File: src/rtl/unary_stream_sequencer.sv
// unary_stream_sequencer
//   Sequencer and round-robin arbiter in front of one shared bit-serial unary
//   unit. A granted operand word goes through three steps. The sequencer
//   clears the unit, then streams the word LSB-first on unit_a/unit_ready.
//   It collects the valid-qualified unit_y bits into a result word. The result
//   is returned on a valid/ready response channel.
//
// Ports
//   clk, reset            clock; asynchronous active-high reset
//   req_valid[1:0]        per-requester job request
//   req_data0/1           operand words
//   req_ready[1:0]        one-hot acceptance (combinational, IDLE only)
//   rsp_valid/rsp_ready   response handshake
//   rsp_data/id/count     collected word, issuing requester, collected bit count
//   rsp_timeout           fewer than INPUT_WIDTH bits were collected
//   unit_clear/a/ready    drive to the unary unit
//   unit_valid/y          result stream from the unary unit
module unary_stream_sequencer #(
    parameter int INPUT_WIDTH  = 16,
    parameter int COUNT_WIDTH  = $clog2(INPUT_WIDTH + 1),
    parameter int DRAIN_CYCLES = INPUT_WIDTH + 1
) (
    input  logic                   clk,
    input  logic                   reset,
    input  logic [1:0]             req_valid,
    input  logic [INPUT_WIDTH-1:0] req_data0,
    input  logic [INPUT_WIDTH-1:0] req_data1,
    output logic [1:0]             req_ready,
    output logic                   rsp_valid,
    input  logic                   rsp_ready,
    output logic [INPUT_WIDTH-1:0] rsp_data,
    output logic                   rsp_id,
    output logic [COUNT_WIDTH-1:0] rsp_count,
    output logic                   rsp_timeout,
    output logic                   unit_clear,
    output logic                   unit_a,
    output logic                   unit_ready,
    input  logic                   unit_valid,
    input  logic                   unit_y
);

    localparam int DRAIN_WIDTH = $clog2(DRAIN_CYCLES + 1);
    localparam logic [COUNT_WIDTH-1:0] FULL       = COUNT_WIDTH'(INPUT_WIDTH);
    localparam logic [COUNT_WIDTH-1:0] LAST_IDX   = COUNT_WIDTH'(INPUT_WIDTH - 1);
    localparam logic [DRAIN_WIDTH-1:0] DRAIN_LAST = DRAIN_WIDTH'(DRAIN_CYCLES - 1);

    typedef enum logic [2:0] {
        S_IDLE,
        S_CLEAR,
        S_STREAM,
        S_DRAIN,
        S_RESP
    } state_t;

    state_t                 state_q, state_d;
    logic                   last_q, last_d;      // requester granted last
    logic                   id_q, id_d;
    logic [INPUT_WIDTH-1:0] op_q, op_d;          // shifted right once per streamed bit
    logic [COUNT_WIDTH-1:0] bit_idx_q, bit_idx_d;
    logic [COUNT_WIDTH-1:0] count_q, count_d;
    logic [DRAIN_WIDTH-1:0] drain_ctr_q, drain_ctr_d;
    logic [INPUT_WIDTH-1:0] result_q, result_d;
    logic                   grant_id;

    always_ff @(posedge clk or posedge reset) begin
        if (reset) begin
            state_q     <= S_IDLE;
            last_q      <= 1'b1;
            id_q        <= 1'b0;
            op_q        <= '0;
            bit_idx_q   <= '0;
            count_q     <= '0;
            drain_ctr_q <= '0;
            result_q    <= '0;
        end else begin
            state_q     <= state_d;
            last_q      <= last_d;
            id_q        <= id_d;
            op_q        <= op_d;
            bit_idx_q   <= bit_idx_d;
            count_q     <= count_d;
            drain_ctr_q <= drain_ctr_d;
            result_q    <= result_d;
        end
    end

    always_comb begin
        state_d     = state_q;
        last_d      = last_q;
        id_d        = id_q;
        op_d        = op_q;
        bit_idx_d   = bit_idx_q;
        count_d     = count_q;
        drain_ctr_d = drain_ctr_q;
        result_d    = result_q;
        req_ready   = 2'b00;
        grant_id    = 1'b0;

        // Collection runs ahead of the state decisions so that STREAM/DRAIN
        // exits can see the post-edge count.
        if ((state_q == S_STREAM || state_q == S_DRAIN) && unit_valid && count_q != FULL) begin
            result_d = result_q | ({{(INPUT_WIDTH-1){1'b0}}, unit_y} << count_q);
            count_d  = count_q + COUNT_WIDTH'(1);
        end

        case (state_q)
            S_IDLE: begin
                if (req_valid != 2'b00) begin
                    // On a tie, the requester not granted last wins.
                    grant_id    = (req_valid == 2'b11) ? ~last_q : req_valid[1];
                    req_ready   = grant_id ? 2'b10 : 2'b01;
                    id_d        = grant_id;
                    op_d        = grant_id ? req_data1 : req_data0;
                    bit_idx_d   = '0;
                    count_d     = '0;
                    drain_ctr_d = '0;
                    result_d    = '0;
                    state_d     = S_CLEAR;
                end
            end
            S_CLEAR: state_d = S_STREAM;
            S_STREAM: begin
                op_d      = op_q >> 1;
                bit_idx_d = bit_idx_q + COUNT_WIDTH'(1);
                if (bit_idx_q == LAST_IDX)
                    state_d = (count_d == FULL) ? S_RESP : S_DRAIN;
            end
            S_DRAIN: begin
                drain_ctr_d = drain_ctr_q + DRAIN_WIDTH'(1);
                if (count_d == FULL || drain_ctr_q == DRAIN_LAST)
                    state_d = S_RESP;
            end
            S_RESP: begin
                if (rsp_ready) begin
                    last_d  = id_q;
                    state_d = S_IDLE;
                end
            end
            default: state_d = S_IDLE;
        endcase
    end

    // Unit-side strobes decode straight from state so reset drops them at once.
    assign unit_clear  = (state_q == S_CLEAR);
    assign unit_ready  = (state_q == S_STREAM);
    assign unit_a      = (state_q == S_STREAM) & op_q[0];

    assign rsp_valid   = (state_q == S_RESP);
    assign rsp_data    = result_q;
    assign rsp_id      = id_q;
    assign rsp_count   = count_q;
    assign rsp_timeout = (state_q == S_RESP) && (count_q != FULL);

endmodule
File: config.mk
export PLATFORM = ihp-sg13g2
export DESIGN_NAME = unary_stream_sequencer
export DESIGN_NICKNAME = d
export VERILOG_FILES = /design/src/rtl/unary_stream_sequencer.sv
export SDC_FILE = /design/constraint.sdc
export NUM_CORES = 1
export LEC_CHECK = 0
export BUFFER_PORTS_ARGS = -buffer_cell sg13g2_buf_2
export CAP_MARGIN = 20
export CELL_PAD_IN_SITES_DETAIL_PLACEMENT = 0
export CELL_PAD_IN_SITES_GLOBAL_PLACEMENT = 1
export CORE_MARGIN = 25
export CORE_UTILIZATION = 43
export CTS_BUF_LIST = sg13g2_buf_4 sg13g2_buf_8 sg13g2_buf_16
export CTS_CLUSTER_SIZE = 7
export DETAILED_ROUTE_END_ITERATION = 10
export MAX_ROUTING_LAYER = Metal4
export PLACE_DENSITY_LB_ADDON = 0.1
export REMOVE_ABC_BUFFERS = 1
export SLEW_MARGIN = 25
export SYNTH_ARGS = -nofsm -noshare
export SYNTH_HDL_FRONTEND = slang
export SYNTH_SLANG_ARGS = --single-unit
File: constraint.sdc
create_clock -name clk -period 1.5 [get_ports clk]
set_input_delay 0.15 -clock clk [delete_from_list [all_inputs] [get_ports clk]]
set_output_delay 0.15 -clock clk [all_outputs]
set_load 0.01 [all_outputs]
Yosys cells after proc, flatten, opt, wreduce, memory -nomap -nowiden
Index checks and enable logic that the tools add are counted. Widths: inputs -> output; s select.

Word-level logic and storage cells: 64. Output and inout bits: 29. Register bits after elaboration: 52. Bits of input ports: 39.

Bitwise logic cells: 3. Muxes and demuxes: 22. Reduce and logical (&&, ||, !) cells: 14. Shifts and indexed selects: 1. Equal/unequal tests: 13. Add/subtract/negate cells: 3.

Operators by type and width (count): $mux 16 (5); $pmux 16 s2 (1); $mux 5 (4); $pmux 5 s2 (2); $or 16x16->16 (1); $shl 1x5->16 (1); $add 5x1->5 const B (3); $mux 3 (5); $pmux 3 s5 (1); $eq 5x5->1 const B (2); $reduce_and 2->1 (4); $eq 3x2->1 const B (2); $mux 2 (3); $ne 2x1->1 const B (3); $reduce_bool 2->1 (3); $eq 5x4->1 const B (1); $ne 5x5->1 const B (1); $reduce_and 4->1 (1); $eq 3x1->1 const B (1); $eq 3x3->1 const B (1); $logic_and 1x1->1 (3); $logic_not 3->1 (1); $eq 2x2->1 const B (1); $logic_or 1x1->1 (2); 4 further kinds (4).

Logic depth before layout (Yosys ltp)
Gate-level depths: netlist (run 1).

Depth after elaboration: 9. Depth in mapped cells: 7.

Worst setup path before layout (run 1)
Ideal clock, no wire load.

Path type: register to register. Start: register count_q[0], in the netlist rsp_count[0]. End: register state_q[1]. Arrival: 0.887 ns. Cell stages (with the launch flop): 7. Setup time: 0.123 ns. Path slack: 0.490 ns. Required time: 1.377 ns. Cells stage by stage: dfrbpq_1 > buf_2 > nand2_1 > nor4_2 > o21ai_1 > a221oi_1 > nor3_1.

Word-level cells in the longest chain between the ends: 7. Elaborated cells on any way between the ends: 11. Classes of those cells: add/sub (1); eq/ne (3); mux (4); reduce/logical (3).

RTL lines: from (decl) (RTL line 60) `logic [COUNT_WIDTH-1:0] count_q, count_d;`; from (signal assigned) (RTL line 81) `count_q <= count_d;`; parallel branches: the longest is 2 deep, another holds $add 5x1->5; $mux 5 (*) (RTL line 101) `if ((state_q == S_STREAM || state_q == S_DRAIN) && unit_valid && count_q != FULL) begin`; $eq 5x5->1 (*) (RTL line 126, 130); $mux 3 / $logic_or 1x1->1 (equally long branches) (RTL line 126, 130); $mux 3 / $ne 2x1->1 (equally long branches); $pmux 3 s5 / $reduce_and 4->1 (equally long branches); to (signal assigned) (RTL line 76) `state_q <= state_d;`; to (decl) (RTL line 55) `state_t state_q, state_d;`.

Mark *: on every way between the ends. The select of a mux whose other input is x is not followed. A chain may end at the register's enable or synchronous reset.

Worst setup path after layout (run 1)
Start: register state_q[2]. End: output req_ready[0].

Word-level cells in the longest chain between the ends: 2.

RTL lines: $logic_not 3->1 (RTL line 106) `case (state_q)`; $mux 2 (RTL line 106); to (decl) (RTL line 28) `output logic [1:0] req_ready,`.

No other way between the ends.

==> run summary, run 1 <==
Crit path max-delay family: simple AND/OR/NAND/NOR gates
nets: 430
H-tree Lvls: 3
total wire length: 9893 µm
syn avg cell area: 16.76 µm²
grt total ovfl: 0
final hold slack: 124.5 ps
Ys Warns: 1
max-fanout violation count: 0
Setup Buffers After CTS: 0
Yosys cell types: 33
routability cong.: 0.6275
Mapped Cells: 296
total negative slack: 0 ps
Area Growth Syn to Fin: 16.31%
worst skew pair latency: 230 ps
register area share after synthesis: 51.35%
critical path arrival: 1140 ps
Worst Tran Pin Value: 421.4 ps
r2r endpoint: rsp_data[4]
post-synth top area share: 51.35%
R2R Setup Slk: 290 ps
vias per cell: 5.725
CP max stage cell: dfrbpq_1
RSZ-0062 raised after global routing: no
core area: 0.01128 mm²
initial antenna violation count: 0
Initial Util: 43.98%
Worst VDD drop: 7.223 mV
Period minus WS final: 1290 ps
CP startpoint: state_q[2]
CTS tree: done
Metal3 Wirelength: 4119 µm
Routed Antenna Nets: 0
cts hold-fix bufs: 0
TAP cells: 0
Netlist Area Pre-Place: 0.004961 mm²
worst path cell trace: nor3_2 > nor2b_2 > buf_1 > and2_1 > buf_2
fmax: 775.3 MHz
CTS root buf: buf_4
number of stages on the worst setup path: 5
Tot GR Track Use: 7.913%
critical path's largest stage delay: 220 ps
DIE AREA: 0.02478 mm²
first drt pass iteration count: 4
Slew headroom: 83.19%
drt initial violations: 107
Pwr per Cell Area: 825.6 mW/mm²
Remaining DRCs: 0
leakage dissipation: 366.5 nW
number of clock sinks: 52
Crit Path Max Fanout: 7
fill cell count: 681
Metal4 WL: 161 µm
maxcap violations: 0
Tcrit/Tclk final: 85.99%
R2R depth: 5
vias in the first global route: 2419
cts repair resizes: 0
IO buf count: 67
flops & latches, synth: 52
# rows: 28
Vias: 2250
die height: 157.4 µm
Setup CP Type: reg2out
global-route wire length before repair: 15640 µm
Pins Over Slew Limit: 0
Max Root-Sink Buffers: 2
Post-DP HPWL: 7912 µm
drt wl/cell: 25.17 µm
share of cells above drive strength 1: 24.68%
crit path buf inv count: 2
CTS Buf Count: 9
HP Class: in2reg
Die W: 157.4 µm
largest net degree at the start of global routing: 9
final hold vios: 0
Setup crit end: req_ready[0]
Worst setup SP type: flip-flop
Setup Skew: 4.046 ps
n_diodes: 0
cell taking the most area after synthesis: dfrbpq_1
register clock-pin slew on the reported worst setup and hold paths: 50 ps
wire length on Metal2: 5612 µm
R2R Path Start: state_q[1]
Final setup viols: 0
outcome: finished, final reports clean
Crit path required time: 1350 ps
Ports: 68
CP Capture Type: output pin
top cells by area, synth: dfrbpq_1 51%, o21ai_1 6.4%, mux2_1 6.2%
==> cells in the mapped netlist, drive strengths merged <==
cell,number
dfrbpq,52
nor2,45
o21ai,35
nand2,33
a21oi,31
buf,17
mux2,17
inv,11
nor3,9
nand2b,6
nand3,6
and2,5
nor4,5
xnor2,5
a21o,4
nor2b,4
nand4,3
a221oi,2
or2,2
a22oi,1
nand3b,1
or3,1
xor2,1
==> layer usage <==
metal,up-vias,part of all wire [%],GRT usage (%)
Metal5,-,0,-
Metal1,1242,-,-
Metal3,29,42,8.489
Metal4,0,1.6,0
Metal2,979,57,15.07
==> layout make-up <==
| cell class | instances | area (µm²) | share of cell area, % |
|---|---|---|---|
| clock buffer | 9 | 130.6 | 2.264 |
| clock inverter | 4 | 21.77 | 0.3774 |
| inverter | 11 | 59.88 | 1.038 |
| multi-input combinational | 216 | 2130 | 36.92 |
| sequential | 52 | 2547 | 44.15 |
| timing repair buffer | 101 | 880.0 | 15.25 |
==> worst reg2reg max path, stage delays in order, from the launching register on <==
cell and delay (ps):
dfrbpq_1 240, nor2b_2 200, nand4_1 280, nor2_2 140, nand2_2 110, o21ai_1 110
==> cells in the final DEF, fill, tap and decap left out <==
master / instances
a21oi_1: 31
nor4_1: 3
nor2_1: 39
a21o_1: 4
buf_2: 72
a22oi_1: 1
nor3_1: 7
nand2b_2: 1
nand3b_1: 1
nor4_2: 2
buf_1: 28
dfrbpq_1: 52
nor3_2: 2
nor2b_1: 2
o21ai_1: 35
buf_8: 1
nor2_2: 6
nand4_1: 3
nand2_1: 32
xnor2_1: 5
mux2_1: 17
nand2b_1: 5
xor2_1: 1
nand2_2: 1
a221oi_1: 2
inv_1: 15
or3_2: 1
nand3_1: 6
or2_1: 2
nor2b_2: 2
and2_1: 5
buf_4: 9
==> stage by stage <==
stage,power (mW),worst slack (ps),instance area (µm²),util (%),instances
after floorplan,3.697,91.09,4737,-,279
after global placement,4.271,274.4,5617,49.81,380
after detailed placement,4.298,219.7,5617,49.81,380
after CTS,4.831,135.8,5770,51.16,393
after global routing,5.127,32.45,5770,51.16,393
final,4.764,210.2,5770,51.16,393
==> where the power goes <==
| part | total [mW] | internal (mW) | switching [mW] |
|---|---|---|---|
| logic | 1.53 | 0.648 | 0.880 |
| registers | 2.70 | 2.50 | 0.201 |
| clock network | 0.531 | 0.229 | 0.301 |
| total | 4.76 | 3.38 | 1.38 |
==> how the worst min path moves through the flow <==
stage                   start        endpoint  slack [ps]  depth (start not counted)
6_report            rsp_ready          last_q         120                          3
5_1_grt             rsp_ready          last_q         110                          3
4_1_cts             rsp_ready          last_q         120                          3
3_5_place_dp      rsp_data[1]     rsp_data[1]         270                          2
3_3_place_gp      rsp_data[6]     rsp_data[6]         270                          2
2_1_floorplan  drain_ctr_q[4]  drain_ctr_q[4]         260                          1
==> cell families after synthesis <==
group                  synth area share, %
XOR/XNOR                             1.756
flip-flops                           51.35
AND/OR/NAND/NOR                      21.07
multiplexers                         6.218
AO/OA/AOI/OAI                        13.90
buffers and inverters                5.706
==> flip-flops by register name (all words and copies together) (netlist names) <==
| name | cells |
|---|---|
| op_q | 16 |
| rsp_data | 16 |
| rsp_count | 5 |
| drain_ctr_q | 5 |
| state_q | 3 |
| bit_idx_q | 5 |
| rsp_id | 1 |
| last_q | 1 |
Note: power is estimated with default switching activity, not from simulation.
==> run 2, diff against run 1 <==
ABC_AREA = 0   (was default)
CORE_UTILIZATION = 46   (was 43)
clock period = 1.6 ns   (was 1.5 ns; I/O delays follow)
==> run 2 against run 1 <==
Count of clock-buffer cells in the layout stayed put. Total power decreased by 5.8%. First-iteration DRC count increased by 0.93%. Design area about the same. Global-route usage is 0.18 points lower. Final cell count unchanged. Clock skew increased by 0.95 ps. Utilization up 3.7 points. Critical path type unchanged. Highest routed layer unchanged.
==> run summary, run 2 (same netlist as run 1, synthesis figures left out) <==
n_diodes: 0 (unchanged)
Post-DP Area: 0.005607 mm² (-0.19%)
initial antenna violation count: 0 (unchanged)
cts hold-fix bufs: 0 (unchanged)
final hold vios: 0 (unchanged)
worst skew pair latency: 240 ps (about the same)
total negative slack: 0 ps (unchanged)
crit path setup slack, layout: 216.3 ps (+6.097 ps)
Crit Path Max Fanout: 7 (unchanged)
commonest non-fill, non-tap cell in the layout: buf_2
core area: 0.01053 mm² (-6.6%)
Tot GR Track Use: 7.731% (-0.18 points)
die height: 153.8 µm (-2.3%)
vias in the first global route: 2543 (+5.1%)
largest net degree at the start of global routing: 9 (unchanged)
fmax: 722.7 MHz
Worst setup SP type: flip-flop
Vias: 2304 (+2.4%)
grt total ovfl: 0 (unchanged)
CTS tree: done
final std cells w/o fill: 393 (unchanged)
outcome: finished, final reports clean
Initial Util: 47.10% (+3.1 points)
vias per cell: 5.863 (+2.4%)
Switching Share: 29.05% (about the same)
CTS root buf: buf_4
Crit path required time: 1440 ps (+90 ps)
Period minus WS final: 1384 ps
HP Class: in2reg
RSZ-0062 raised after global routing: no
Tcrit/Tclk final: 86.48%
number of clock sinks: 52 (unchanged)
CTS Buf Count: 9 (unchanged)
Final setup viols: 0 (unchanged)
Logic pwr share: 32.0% (about the same)
Place WS: 379.7 ps (+159.9 ps)
Clk network pwr share: 11.1% (about the same)
Flop pwr share: 56.9% (about the same)
drt initial violations: 108 (+0.93%)
Post-DP HPWL: 7494 µm (-5.3%)
fill cell count: 606 (-11%)
nets: 430 (unchanged)
Ports: 68 (unchanged)
Remaining DRCs: 0 (unchanged)
routability cong.: 0.6599 (+5.2%)
Setup Skew: 4.996 ps (+0.9497 ps)
Worst Tran Pin Value: 274.5 ps (-146.9 ps)
Placed Instances: 378 (-0.53%)
Pwr Total: 4.489 mW (-5.8%)
TAP cells: 0 (unchanged)
DIE AREA: 0.02367 mm² (-4.5%)
first drt pass iteration count: 4 (unchanged)
cts repair resizes: 0 (unchanged)
critical path arrival: 1220 ps (+80 ps)
Max Root-Sink Buffers: 2 (unchanged)
H-tree Lvls: 3 (unchanged)
Setup Buffers After CTS: 0 (unchanged)
register clock-pin slew on the reported worst setup and hold paths: 50 ps (about the same)
Slew headroom: 89.05% (+5.9 points)
Setup CP Type: reg2out
Worst VDD drop: 5.986 mV (-17%)
IO buf count: 67 (unchanged)
# rows: 27 (-3.6%)
Area Growth Syn to Fin: 16.39% (about the same)
Pwr per Cell Area: 777.6 mW/mm² (-5.8%)
final instance area: 0.005773 mm² (about the same)
final hold slack: 134.4 ps (+9.854 ps)
maxcap violations: 0 (unchanged)
drt wl/cell: 24.23 µm (-3.8%)
Routed Antenna Nets: 0 (unchanged)
leakage dissipation: 324.0 nW (-12%)
max-fanout violation count: 0 (unchanged)
internal power: 3.185 mW (-5.8%)
Die W: 153.8 µm (-2.3%)
global-route wire length before repair: 15060 µm (-3.7%)
post-layout util: 54.81% (+3.7 points)
CP Capture Type: output pin
total wire length: 9522 µm (-3.8%)
share of cells above drive strength 1: 24.43% (-0.25 points)
Pins Over Slew Limit: 0 (unchanged)
commonest non-fill, non-tap cells in the layout: 70 x buf_2, 52 x dfrbpq_1, 39 x nor2_1
Net Sw Power: 1.304 mW (-5.7%)
-- run 2: critical path: stages, from the launching register on --
cell	delay (ps)
dfrbpq_1	250
nor2b_2	210
and2_1	210
buf_1	190
buf_2	130
-- run 2: final cells by class --
class	instances	area [µm²]	area share [%]
flip-flops and latches	52	2547	44.12
multi-input cells	216	2130	36.90
repair buffers	101	883.6	15.30
clock buffers	9	130.6	2.263
inverters	11	59.88	1.037
clock inverters	4	21.77	0.3771
-- run 2: power by group through the flow --
stage | Sequential (mW) | Combinational (mW) | Clock (mW)
floorplan | 2.57 | 0.898 | 0
global placement | 2.57 | 1.43 | 0
detailed placement | 2.58 | 1.44 | 0
CTS | 2.55 | 1.45 | 0.515
global route | 2.59 | 1.63 | 0.568
finish | 2.56 | 1.44 | 0.497
-- run 2: layer usage --
metal / wire [µm] / part of all wire, % / global-route usage [%]
Metal4: 13 / 0.14 / 0
Metal2: 4810 / 51 / 13.05
Metal3: 4698 / 49 / 9.584
Metal5: 0 / 0 / -
-- run 2: final timing paths --
check	from	end	slack, ps	depth (start not counted)
max	state_q[1]	unit_ready	220	4
min	rsp_ready	last_q	130	3
max reg2reg	state_q[1]	op_q[13]	360	6
min reg2reg	rsp_data[7]	rsp_data[7]	290	2
max in group asynchronous	reset	rsp_count[0]	940	4
min in group asynchronous	reset	op_q[11]	200	2
